**src/rtl/uart_pkg.sv**
```systemverilog
// Shared UART definitions for the transmitter and receiver.
// UART_TX_PARITY_EN adds the PARITY state used for even parity.
package uart_pkg;

  localparam int unsigned UART_DATA_W = 8;

  typedef enum logic [2:0] {
    TX_IDLE,
    TX_START,
    TX_DATA,
`ifdef UART_TX_PARITY_EN
    TX_PARITY,
`endif
    TX_STOP
  } tx_state_t;

  // Cycles per bit, rounded to nearest
  function automatic int unsigned bit_clk(input int unsigned clk_hz,
                                          input int unsigned bitrate_bps);
    return (clk_hz + bitrate_bps / 2) / bitrate_bps;
  endfunction

endpackage

```
**src/rtl/uart_tx_fifo.sv**
```systemverilog
// Synchronous transmit FIFO with registered occupancy count and full/empty flags.
module uart_tx_fifo #(
  parameter int unsigned DEPTH = 4,
  parameter int unsigned WIDTH = 8
) (
  input  logic             clk,
  input  logic             rst_n,
  input  logic             push,
  input  logic [WIDTH-1:0] din,
  input  logic             pop,
  output logic [WIDTH-1:0] dout,
  output logic             full,
  output logic             empty
);

  localparam int unsigned PTR_W = $clog2(DEPTH);

  logic [WIDTH-1:0] mem [DEPTH];
  logic [PTR_W-1:0] wr_ptr;
  logic [PTR_W-1:0] rd_ptr;
  logic [PTR_W:0]   count;
  logic             do_push;
  logic             do_pop;

  assign full    = (count == (PTR_W + 1)'(DEPTH));
  assign empty   = (count == '0);
  assign do_push = push && !full;
  assign do_pop  = pop && !empty;
  assign dout    = mem[rd_ptr];

  always_ff @(posedge clk) begin
    if (do_push) mem[wr_ptr] <= din;
  end

  // Power-of-two depth lets the pointers wrap naturally
  always_ff @(posedge clk or negedge rst_n) begin
    if (!rst_n) begin
      wr_ptr <= '0;
      rd_ptr <= '0;
      count  <= '0;
    end else begin
      if (do_push) wr_ptr <= wr_ptr + 1'b1;
      if (do_pop)  rd_ptr <= rd_ptr + 1'b1;
      case ({do_push, do_pop})
        2'b10:   count <= count + 1'b1;
        2'b01:   count <= count - 1'b1;
        default: count <= count;
      endcase
    end
  end

endmodule

```
**src/rtl/uart_tx.sv**
```systemverilog
// UART transmitter: FIFO-buffered bytes sent as 8N1/8N2 frames, LSB first.
// Define UART_TX_PARITY_EN for an even-parity bit (8E1/8E2).
module uart_tx
  import uart_pkg::*;
#(
  parameter int unsigned CLK_Hz      = 66_000_000,
  parameter int unsigned BITRATE_bps = 9_600,
  parameter int unsigned STOP_BITS   = 1,
  parameter int unsigned FIFO_DEPTH  = 4
) (
  input  logic                   clk,
  input  logic                   rst_n,
  input  logic [UART_DATA_W-1:0] data,
  input  logic                   data_valid,
  output logic                   ready,
  output logic                   tx,
  output logic                   busy
);

  localparam int unsigned      BIT_CLK   = bit_clk(CLK_Hz, BITRATE_bps);
  localparam int unsigned      CNT_W     = (BIT_CLK > 1) ? $clog2(BIT_CLK) : 1;
  localparam logic [CNT_W-1:0] CNT_LAST  = CNT_W'(BIT_CLK - 1);
  localparam logic [2:0]       STOP_LAST = 3'(STOP_BITS - 1);

  tx_state_t              state_q, state_d;
  logic [CNT_W-1:0]       cnt_q, cnt_d;
  logic [2:0]             idx_q, idx_d;
  logic [UART_DATA_W-1:0] shift_q, shift_d;
  logic                   tx_q, tx_d;
  logic                   bit_end;
  logic                   load;
  logic                   pop;
  logic [UART_DATA_W-1:0] head;
  logic                   full;
  logic                   empty;
`ifdef UART_TX_PARITY_EN
  logic                   par_q, par_d;
`endif

  uart_tx_fifo #(
    .DEPTH(FIFO_DEPTH),
    .WIDTH(UART_DATA_W)
  ) u_fifo (
    .clk  (clk),
    .rst_n(rst_n),
    .push (data_valid),
    .din  (data),
    .pop  (pop),
    .dout (head),
    .full (full),
    .empty(empty)
  );

  assign ready = !full;
  assign tx    = tx_q;
  assign busy  = (state_q != TX_IDLE) || !empty;

  assign bit_end = (cnt_q == CNT_LAST);

  always_comb begin
    state_d = state_q;
    cnt_d   = bit_end ? '0 : cnt_q + 1'b1;
    idx_d   = idx_q;
    shift_d = shift_q;
    tx_d    = tx_q;
    load    = 1'b0;
    pop     = 1'b0;
`ifdef UART_TX_PARITY_EN
    par_d   = par_q;
`endif
    case (state_q)
      TX_IDLE: begin
        cnt_d = '0;
        load  = !empty;
      end
      TX_START: begin
        if (bit_end) begin
          state_d = TX_DATA;
          idx_d   = '0;
          tx_d    = shift_q[0];
        end
      end
      TX_DATA: begin
        if (bit_end) begin
          if (idx_q == 3'd7) begin
`ifdef UART_TX_PARITY_EN
            state_d = TX_PARITY;
            tx_d    = par_q;
`else
            state_d = TX_STOP;
            idx_d   = '0;
            tx_d    = 1'b1;
`endif
          end else begin
            idx_d   = idx_q + 1'b1;
            shift_d = {1'b0, shift_q[UART_DATA_W-1:1]};
            tx_d    = shift_q[1];
          end
        end
      end
`ifdef UART_TX_PARITY_EN
      TX_PARITY: begin
        if (bit_end) begin
          state_d = TX_STOP;
          idx_d   = '0;
          tx_d    = 1'b1;
        end
      end
`endif
      TX_STOP: begin
        if (bit_end) begin
          if (idx_q == STOP_LAST) begin
            state_d = TX_IDLE;
            tx_d    = 1'b1;
            load    = !empty;
          end else begin
            idx_d = idx_q + 1'b1;
          end
        end
      end
      default: begin
        state_d = TX_IDLE;
        cnt_d   = '0;
        tx_d    = 1'b1;
      end
    endcase

    // Shared frame start: from IDLE or straight out of the last stop bit
    if (load) begin
      pop     = 1'b1;
      state_d = TX_START;
      cnt_d   = '0;
      shift_d = head;
      tx_d    = 1'b0;
`ifdef UART_TX_PARITY_EN
      par_d   = ^head;
`endif
    end
  end

  always_ff @(posedge clk or negedge rst_n) begin
    if (!rst_n) begin
      state_q <= TX_IDLE;
      cnt_q   <= '0;
      idx_q   <= '0;
      shift_q <= '0;
      tx_q    <= 1'b1;
`ifdef UART_TX_PARITY_EN
      par_q   <= 1'b0;
`endif
    end else begin
      state_q <= state_d;
      cnt_q   <= cnt_d;
      idx_q   <= idx_d;
      shift_q <= shift_d;
      tx_q    <= tx_d;
`ifdef UART_TX_PARITY_EN
      par_q   <= par_d;
`endif
    end
  end

endmodule

```
**config.mk**
```make
export PLATFORM = ihp-sg13g2
export DESIGN_NAME = uart_tx
export DESIGN_NICKNAME = d
export VERILOG_FILES = /design/src/rtl/uart_pkg.sv /design/src/rtl/uart_tx_fifo.sv /design/src/rtl/uart_tx.sv
export SDC_FILE = /design/constraint.sdc
export NUM_CORES = 1
export LEC_CHECK = 0
export ABC_AREA = 1
export BUFFER_PORTS_ARGS = -buffer_cell sg13g2_buf_2
export CAP_MARGIN = 40
export CORE_ASPECT_RATIO = 0.75
export CORE_MARGIN = 25
export CORE_UTILIZATION = 54
export CTS_CLUSTER_DIAMETER = 60
export DETAILED_ROUTE_END_ITERATION = 8
export GPL_TIMING_DRIVEN = 0
export PLACE_DENSITY = 0.75
export SETUP_SLACK_MARGIN = 0.3
export SYNTH_ARGS = -nofsm -noshare
export SYNTH_HDL_FRONTEND = slang
export SYNTH_HIERARCHICAL = 1
export SYNTH_SLANG_ARGS = --single-unit
```
**constraint.sdc**
```tcl
create_clock -name clk -period 1.3 [get_ports clk]
set_clock_uncertainty 0.05 [all_clocks]
set_input_delay 0.065 -clock clk [delete_from_list [all_inputs] [get_ports clk]]
set_output_delay 0.065 -clock clk [all_outputs]
set_load 0.005 [all_outputs]
```
# Word level (Yosys, flattened, before mapping)

Memory sizes are Yosys's and may differ from the RTL's.
Index checks and enable logic that the tools add are counted.

Register bits after elaboration: 35
Memory bits (writable): 32
Input bits: 11
Output and inout port bits: 3
Word-level logic and storage cells: 86
Memories: 1

$add $sub $neg: 6
Equality and inequality tests: 19
Muxes and demuxes: 34
Reduce and logical (&&, ||, !) cells: 18

Memories:

| name       | depth | width | read ports | clocked after Yosys merged registers in | write ports | RTL line           | text |
|---|---|---|---|---|---|---|---|
| u_fifo.mem | 4     | 8     | 1          | 0                                       | 1           | uart_tx_fifo.sv:18 | `logic [WIDTH-1:0] mem [DEPTH];` |

Operators by type and width:

| cell                  | number |
|---|---|
| $mux 13               | 3 |
| $mux 3                | 11 |
| $mux 8                | 4 |
| $ne 3x3->1 const B    | 5 |
| $add 13x1->13 const B | 1 |
| $eq 13x13->1 const B  | 1 |
| $ne 2x2->1 const B    | 6 |
| $pmux 3 s4            | 1 |
| $mux 1                | 11 |
| $reduce_and 5->1      | 2 |
| $logic_not 3->1       | 3 |
| $pmux 3 s3            | 1 |
| $add 3x1->3 const B   | 2 |
| $eq 3x2->1 const B    | 2 |
| $eq 3x3->1 const B    | 2 |
| $pmux 3 s2            | 1 |
| $reduce_and 6->1      | 1 |
| $reduce_bool 2->1     | 3 |
| $reduce_bool 3->1     | 2 |
| $add 2x1->2 const B   | 2 |
| $pmux 1 s4            | 1 |
| $eq 3x1->1 const B    | 1 |
| $reduce_and 3->1      | 1 |
| $reduce_or 3->1       | 1 |
| 7 further kinds       | 9 |

# Logic depth before layout (Yosys ltp)

Gate-level depths: netlist (run 1).

Word-level depth: 9
Depth in mapped cells: 14
Gate-level depth less buffers: 14

# Modules after synthesis

Netlist (run 1), hierarchy kept.

By module, submodules not included:

| module       | times used | cells an instance | area an instance (um2) | seq. area each (um2) |
|---|---|---|---|---|
| uart_tx_fifo | 1          | 203               | 3,325.5                | 1,910.6 |
| uart_tx      | 1          | 171               | 2,518.3                | 1,322.7 |

# Worst setup path before layout (run 1)

OpenSTA, ideal clock, no wires.

Kind: register to register
Start point: register cnt_q[0]
End point: register u_fifo.count[2]
Setup time: 0.119 ns
Data arrival time: 1.213 ns
Data required time: 1.131 ns
Slack: -0.082 ns
Stages on the path, launching flop included: 15
Buffers on the path: 0
Period minus slack after synthesis: 1.382 ns
Path through: dfrbpq_1 inv_2 nand4_1 nor2_1 nand3b_1 nand2_2 nand2_2 inv_2 inv_1 a21oi_1 nand2_1 nand2_1 nand2_1 nand2_1 nand2_1

Cells in the longest elaborated chain, start to end: 7
Elaborated cells on any way between the ends: 9
Classes of those cells: eq/ne (3); mux (4); reduce/logical (2)

RTL lines:

| element                                         | RTL line           | text |
|---|---|---|
| from (decl)                                     | uart_tx.sv:26      | `logic [CNT_W-1:0] cnt_q, cnt_d;` |
| from (signal assigned)                          | uart_tx.sv:153     | `cnt_q <= cnt_d;` |
| $eq 13x13->1 (*)                                | uart_tx.sv:58      | `assign bit_end = (cnt_q == CNT_LAST);` |
| $mux 1 (*)                                      | uart_tx.sv:111     | `if (bit_end) begin` |
| $pmux 1 s2 (*)                                  | uart_tx.sv:71      | `case (state_q)` |
| net load                                        | uart_tx.sv:31      | `logic load;` |
| $mux 1 (*)                                      | uart_tx.sv:129     | `if (load) begin` |
| $logic_and 1x1->1 (*)                           | uart_tx_fifo.sv:28 | `assign do_pop = pop && !empty;` |
| $eq 2x1->1 or $eq 2x2->1 (tied branches)        | uart_tx_fifo.sv:44 | `case ({do_push, do_pop})` |
| $pmux 3 s2 or $reduce_bool 2->1 (tied branches) | -                  |  |
| to (signal assigned)                            | uart_tx_fifo.sv:45 | `2'b10: count <= count + 1'b1;` |
| to (signal assigned)                            | uart_tx_fifo.sv:46 | `2'b01: count <= count - 1'b1;` |
| to (signal assigned)                            | uart_tx_fifo.sv:47 | `default: count <= count;` |
| to (decl)                                       | uart_tx_fifo.sv:21 | `logic [PTR_W:0] count;` |

Mark *: on every way through the listed nets, which the timed path passes. The rest lies on a longest branch.
A chain may end at the register's enable or synchronous reset.

# Worst setup path after layout (run 1)

Start point: register cnt_q[5]
End point: register u_fifo.count[2]

Same word-level chain as after synthesis.

==> out/qor.yml, run 1 <==
cts:
  cts_max_path_buffers: 2
  htree_levels: 4
  cts_tree: "built"
  clkSinkCount: 66
  cts_root_buf: "buf_4"
  clkLatencyLatePin_ps: 340
  path_clk_slew_ps: 30
  numCtsBuffers: 17
die:
  core_mm2: 0.0104
  die_y_um: 140
  die_w_um: 170
  num_io_pins: 14
  design.die.area_mm2: 0.0238
  n_tap_cell: 0
  num_rows: 23
  initial_core_util_pct: 56.2
timing:
  fin_hold_ws_ps: 37.5
  drv_slew: 0
  rsz0062_at_grt: "true"
  fmax_mhz: 654
  hold_violations: 0
  finalSetupViolCount: 26
  slew_headroom_pct: 89.7
  setup_ws_ps: -228
  post-route-period-util_pct: 118
  tightest_slew_ps: 258
  period_needed_ps: 1530
  fanout_violations: 1
finish:
  fin_nets: 555
  fill_cells: 354
  layout-drive-gt1-share_pct: 27.3
  diodes: 0
  synthToLayoutAreaGrowth_pct: 43.5
  fin_util_pct: 80.7
  instances_no_fill: 556
power:
  leakagePower_nw: 210
  power.density_mw_per_mm2: 1160
  vdd_ir_drop_max_mv: 30.1
synthesis:
  syn_inst: 374
  syn_area_mm2: 0.00584
  synth-seq-cells: 66
  synth.distinct_cells: 27
  yosysSeqAreaShare_pct: 55.3
  ys.flop_type: "dfrbpq_1"
  yosys_warnings: 4
  syn_area_per_cell_um2: 15.6
place:
  dp_hpwl_mm: 7.65
  dp_cells: 436
  place.gp.congestion: 0.462
  port_buffers: 13
  place_ws_ps: -580
setup_path:
  path_class: "register to register"
  rr_startpoint: "cnt_q[5]"
  cp-startpoint: "cnt_q[5]"
  required_ps: 1470
  cp.arrival_ps: 1700
  cp_max_fo: 3
  cp-end-kind: "register"
  crit_path_start_kind: "register"
grt:
  grt_pass1_vias: 3022
  grt_first_pass_wirelength_mm: 19.2
  grtUsageTotal_pct: 7.13
  overflow: 0
  grt_start_max_net_pins: 17
  antenna_found_initial: 0
routing:
  via_per_inst: 6.25
  first_iter_violations: 291
  dr.pass1.iters: 4
  ant_nets: 0
  routed_wl_mm: 15.2
  vias: 3476
  drc: 0
  detail_route.wl_per_cell_um: 27.4
hold_path:
  hold_class: "input port to async pin"
run_status:
  violations: "fanout limit, setup timing"
  status: "finished, violations left"
flow_run:
  maxCapViolations: 0
-- where the power goes --
| part | total [W] | internal (W) | switching, W |
|---|---|---|---|
| Sequential | 0.00419 | 0.00387 | 0.000316 |
| Clock | 0.00157 | 0.000959 | 0.000613 |
| Combinational | 0.00394 | 0.00198 | 0.00196 |
| Total | 0.00970 | 0.00681 | 0.00289 |
-- placed cells by master, fill, tap and decap left out, types with 4 or more instances in the layout --
cell           netlist  routed
dfrbpq_2             0      15
inv_1               36      40
nor2_1              35      25
nand3_1             18      18
nand2_1             72      60
xnor2_1              5       5
nand2_2              7      19
dfrbpq_1            66      51
nor3_1              10       8
a21oi_2              0       4
buf_4                3       4
tiehi                1      32
nand4_1              5       5
nor2b_1              8       7
o21ai_1             44      44
buf_16               0      11
a21oi_1             28      24
dlygate4sd3_1        0       9
buf_1                2      58
nor2_2               2      12
a22oi_1              9       9
buf_8                2      32
inv_2                3      10
buf_2                5      35
nor3_2               2       4
-- synth_stat cells (7+ instances only) --
library cell  count  share of area [%]
nand3_1          18                2.8
a22oi_1           9                1.7
inv_1            36                3.4
a21oi_1          28                4.3
nor2b_1           8                1.2
o21ai_1          44                6.8
dfrbpq_1         66                 55
nand2_2           7                1.3
nor2_1           35                4.3
nand2_1          72                8.9
nor3_1           10                1.6
-- final cells by class --
| cell class | instances | area [µm²] | area share (%) |
|---|---|---|---|
| sequential | 66 | 3260 | 38.9 |
| tie | 32 | 232 | 2.77 |
| timing repair buffer | 120 | 1520 | 18.1 |
| clock buffer | 17 | 392 | 4.67 |
| buffer | 12 | 287 | 3.42 |
| multi-input combinational | 256 | 2370 | 28.2 |
| inverter | 39 | 254 | 3.03 |
| clock inverter | 14 | 76.2 | 0.909 |
-- sequential cells by signal (all words and copies together), names as in the netlist --
signal and count:
shift_q 8, u_fifo/wr_ptr 2, idx_q 3, cnt_q 13, tx 1, u_fifo/rd_ptr 2, u_fifo/count 3, u_fifo/mem 32
state_q 2
-- layer usage --
metal   up-vias  track usage, %  wire (µm)
Metal1     1605               -          -
Metal2     1617            17.3       7250
Metal5        -               0         98
Metal4        6           0.491       1590
Metal3      248            11.4       6260
-- what timing repair did --
item                                    CTS  global route
hold endpoints to repair                 33             0
endpoints found under the setup margin   62            67
setup buffers                            43            37
pin swaps                                20            27
resized for setup                        60            74
hold buffers                              9             0
-- worst max-delay path: stages, from the launching register on --
cell,delay [ps]
dfrbpq_2,200
inv_2,60
nand4_1,130
nand3b_1,210
nand2_2,100
buf_8,90
nand2_2,80
inv_4,50
buf_16,70
inv_8,20
a21oi_2,90
nand2_2,70
nand2_2,60
nand3_1,90
nand2_1,40
-- path summary, 6_finish.rpt --
| kind | end | slack [ps] | cells after the start |
|---|---|---|---|
| worst max-delay path | u_fifo/count[2] | -230 | 14 |
| worst min-delay path | cnt_q[3] | 40 | 2 |
| worst max register to register | u_fifo/count[2] | -230 | 14 |
| worst min register to register | u_fifo/wr_ptr[0] | 230 | 1 |
| max in group asynchronous | u_fifo/wr_ptr[0] | 590 | 4 |
| min in group clk | u_fifo/mem[2][3] | 120 | 7 |
-- stage by stage --
step	power, W	TNS (ps)	cell area, µm²
2_1_floorplan	0.00562	-3.37	6110
3_3_place_gp	0.00610	-1510	6220
3_5_place_dp	0.00629	-5830	6350
4_1_cts	0.00852	-529	7610
5_1_grt	0.0101	-5200	8390
6_report	0.00970	-3260	8390
-- kinds of logic after synthesis --
logic type	share of synthesized area, %
AND/OR/NAND/NOR	23.4
AO/OA/AOI/OAI	13.1
flip-flops	55.3
buffers and inverters	6.30
XOR/XNOR	1.74
other	0.124
Power figures use the tool's default switching activity.
==> inputs of run 2 (changes only) <==
--- a/config.mk
+++ b/config.mk
@@ -6,15 +6,17 @@
 export NUM_CORES = 1
 export LEC_CHECK = 0
 export ABC_AREA = 1
-export BUFFER_PORTS_ARGS = -buffer_cell sg13g2_buf_2
 export CAP_MARGIN = 40
 export CORE_ASPECT_RATIO = 0.75
 export CORE_MARGIN = 25
-export CORE_UTILIZATION = 54
+export CORE_UTILIZATION = 56
+export CTS_BUF_LIST = sg13g2_buf_4 sg13g2_buf_8
 export CTS_CLUSTER_DIAMETER = 60
 export DETAILED_ROUTE_END_ITERATION = 8
+export DONT_BUFFER_PORTS = 1
 export GPL_TIMING_DRIVEN = 0
-export PLACE_DENSITY = 0.75
+export MAX_ROUTING_LAYER = Metal4
+export PLACE_DENSITY = 0.76
 export SETUP_SLACK_MARGIN = 0.3
 export SYNTH_ARGS = -nofsm -noshare
 export SYNTH_HDL_FRONTEND = slang
==> out/qor.yml, run 2 (synthesis gave the netlist of run 1 again) <==
timing:
  fin_hold_ws_ps: 39.2  # +1.76 ps
  drv_slew: 0  # unchanged
  finalSetupTns_ps: -5420  # -2170 ps
  fmax_mhz: 610  # -6.7%
  rsz0062_at_grt: "true"
  post-route-period-util_pct: 126  # +8.5 points
  slew_headroom_pct: 90.3  # +0.61 points
  fanout_violations: 1  # unchanged
  period_needed_ps: 1640  # +111 ps
  hold_violations: 0  # unchanged
  finalSetupViolCount: 27  # +3.8%
  tightest_slew_ps: 242  # -15.2 ps
  setup_ws_ps: -338  # -111 ps
finish:
  final_common_cell: "buf_1"
  fin_area_mm2: 0.00843  # +0.45%
  largest_register_ffs: 32  # unchanged
  layout-drive-gt1-share_pct: 26.8  # -0.51 points
  largestRegisters: "u_fifo/mem x32, cnt_q x13, shift_q x8"
  regMostFlops: "u_fifo/mem"
  most-common-layout-cells: "buf_1, dfrbpq_1, nand2_1, o21ai_1, inv_1"
  fill_cells: 321  # -9.3%
  fin_nets: 547  # -1.4%
  diodes: 0  # unchanged
  synthToLayoutAreaGrowth_pct: 44.2
flow_run:
  maxCapViolations: 0  # unchanged
die:
  num_rows: 23  # unchanged
  design.die.area_mm2: 0.0233  # -2.4%
  num_io_pins: 14  # unchanged
  core_mm2: 0.0102  # -2.0%
  initial_core_util_pct: 57.4  # +1.2 points
  die_w_um: 168  # -1.3%
  n_tap_cell: 0  # unchanged
  die_y_um: 138  # -1.2%
setup_path:
  cp_max_fo: 5  # +2
  required_ps: 1470  # about the same
  cp.arrival_ps: 1810  # +110 ps
  rrSetupSlack_ps: -340  # -110 ps
  crit_path_start_kind: "register"
  crit_end: "u_fifo/count[2]"
  rr_worst_depth: 16  # +2
  rr_startpoint: "cnt_q[10]"
  cp-end-kind: "register"
  cp-startpoint: "cnt_q[10]"
  path_class: "register to register"
  rr_endpoint: "u_fifo/count[2]"
cts:
  cts_tree: "built"
  cts_max_path_buffers: 2  # unchanged
  numCtsBuffers: 17  # unchanged
  clkLatencyLatePin_ps: 340  # about the same
  cts_root_buf: "buf_4"
  clkSinkCount: 66  # unchanged
  path_clk_slew_ps: 30  # about the same
  htree_levels: 4  # unchanged
power:
  leakagePower_nw: 199  # -5.4%
  finalPower_w: 0.0100  # +3.4%
  power.density_mw_per_mm2: 1190  # +2.9%
  vdd_ir_drop_max_mv: 19.1  # -37%
grt:
  grt_first_pass_wirelength_mm: 20.6  # +7.7%
  grt_pass1_vias: 3200  # +5.9%
  overflow: 0  # unchanged
  grt_start_max_net_pins: 35  # +18
  antenna_found_initial: 0  # unchanged
  grtUsageTotal_pct: 10.6  # +3.5 points
run_status:
  violations: "fanout limit, setup timing"
  status: "finished, violations left"
place:
  dpl_cell_area_mm2: 0.00620  # -2.4%
  place_ws_ps: -609  # -29.4 ps
  port_buffers: 0  # -13
  place.gp.congestion: 0.573  # +24%
  dp_hpwl_mm: 7.36  # -3.9%
routing:
  vias: 3621  # +4.2%
  ant_nets: 0  # unchanged
  dr.pass1.iters: 5  # +1
  first_iter_violations: 381  # +31%
  routed_wl_mm: 15.9  # +4.8%
  detail_route.wl_per_cell_um: 29.1  # +6.4%
  via_per_inst: 6.61  # +5.7%
  drc: 0  # unchanged
hold_path:
  hold_class: "input port to register"
-- run 2: power by group --
| part | internal, W | switching, W |
|---|---|---|
| registers | 0.00387 | 0.000342 |
| logic | 0.00213 | 0.00210 |
| clock network | 0.000960 | 0.000637 |
| total | 0.00696 | 0.00308 |
-- run 2: what timing repair did --
item / CTS / global route
gates cloned: 0 / 0
hold buffers: 10 / 0
pin swaps: 27 / 28
setup buffers: 60 / 24
resized for setup: 94 / 57
endpoints found under the setup margin: 61 / 67
endpoints found under the hold margin: 67 / 0
-- run 2: stage by stage --
stage | instances | utilization [%]
floorplan | 405 | -
global placement | 405 | 60.0
detailed placement | 418 | 60.9
CTS | 519 | 77.3
global route | 548 | 82.8
finish | 548 | 82.8
-- run 2: layout make-up --
type                    instances  area, µm²  share of cell area (%)
clock inverters                14       76.2                   0.904
clock buffers                  17        392                    4.65
flip-flops and latches         66       3250                    38.6
repair buffers                112       1570                    18.7
inverters                      39        258                    3.06
plain buffers                  12        216                    2.56
multi-input cells             256       2430                    28.8
tie cells                      32        232                    2.76
-- run 2: layer usage --
metal   GRT usage, %  wire length [µm]  vias to the layer above
Metal1             -                 -                     1590
Metal2          19.1              7390                     1719
Metal3          12.0              6470                      312
Metal4         0.288              2080                        0
Metal5             -                 0                        -
-- run 2: critical path, stage by stage, from the launching register on --
cell	delay [ps]
dfrbpq_2	210
inv_1	80
nand4_1	130
nand3b_1	220
nand2_2	80
buf_2	100
buf_8	70
nand2_2	60
inv_4	50
buf_16	80
inv_8	20
a21oi_2	70
nand2_2	60
nand2_2	60
nand2_2	60
nand2_2	40
nand2_1	60
-- run 2: how the worst min path moves through the flow --
stage | endpoint | cells past startpoint | from | slack (ps)
after floorplan | cnt_q[10] | 0 | rst_n | 110
after global placement | cnt_q[6] | 0 | rst_n | 130
after detailed placement | cnt_q[6] | 0 | rst_n | 130
after CTS | u_fifo/count[1] | 6 | data_valid | 4
after global routing | u_fifo/count[1] | 6 | data_valid | 20
final | u_fifo/count[1] | 6 | data_valid | 40
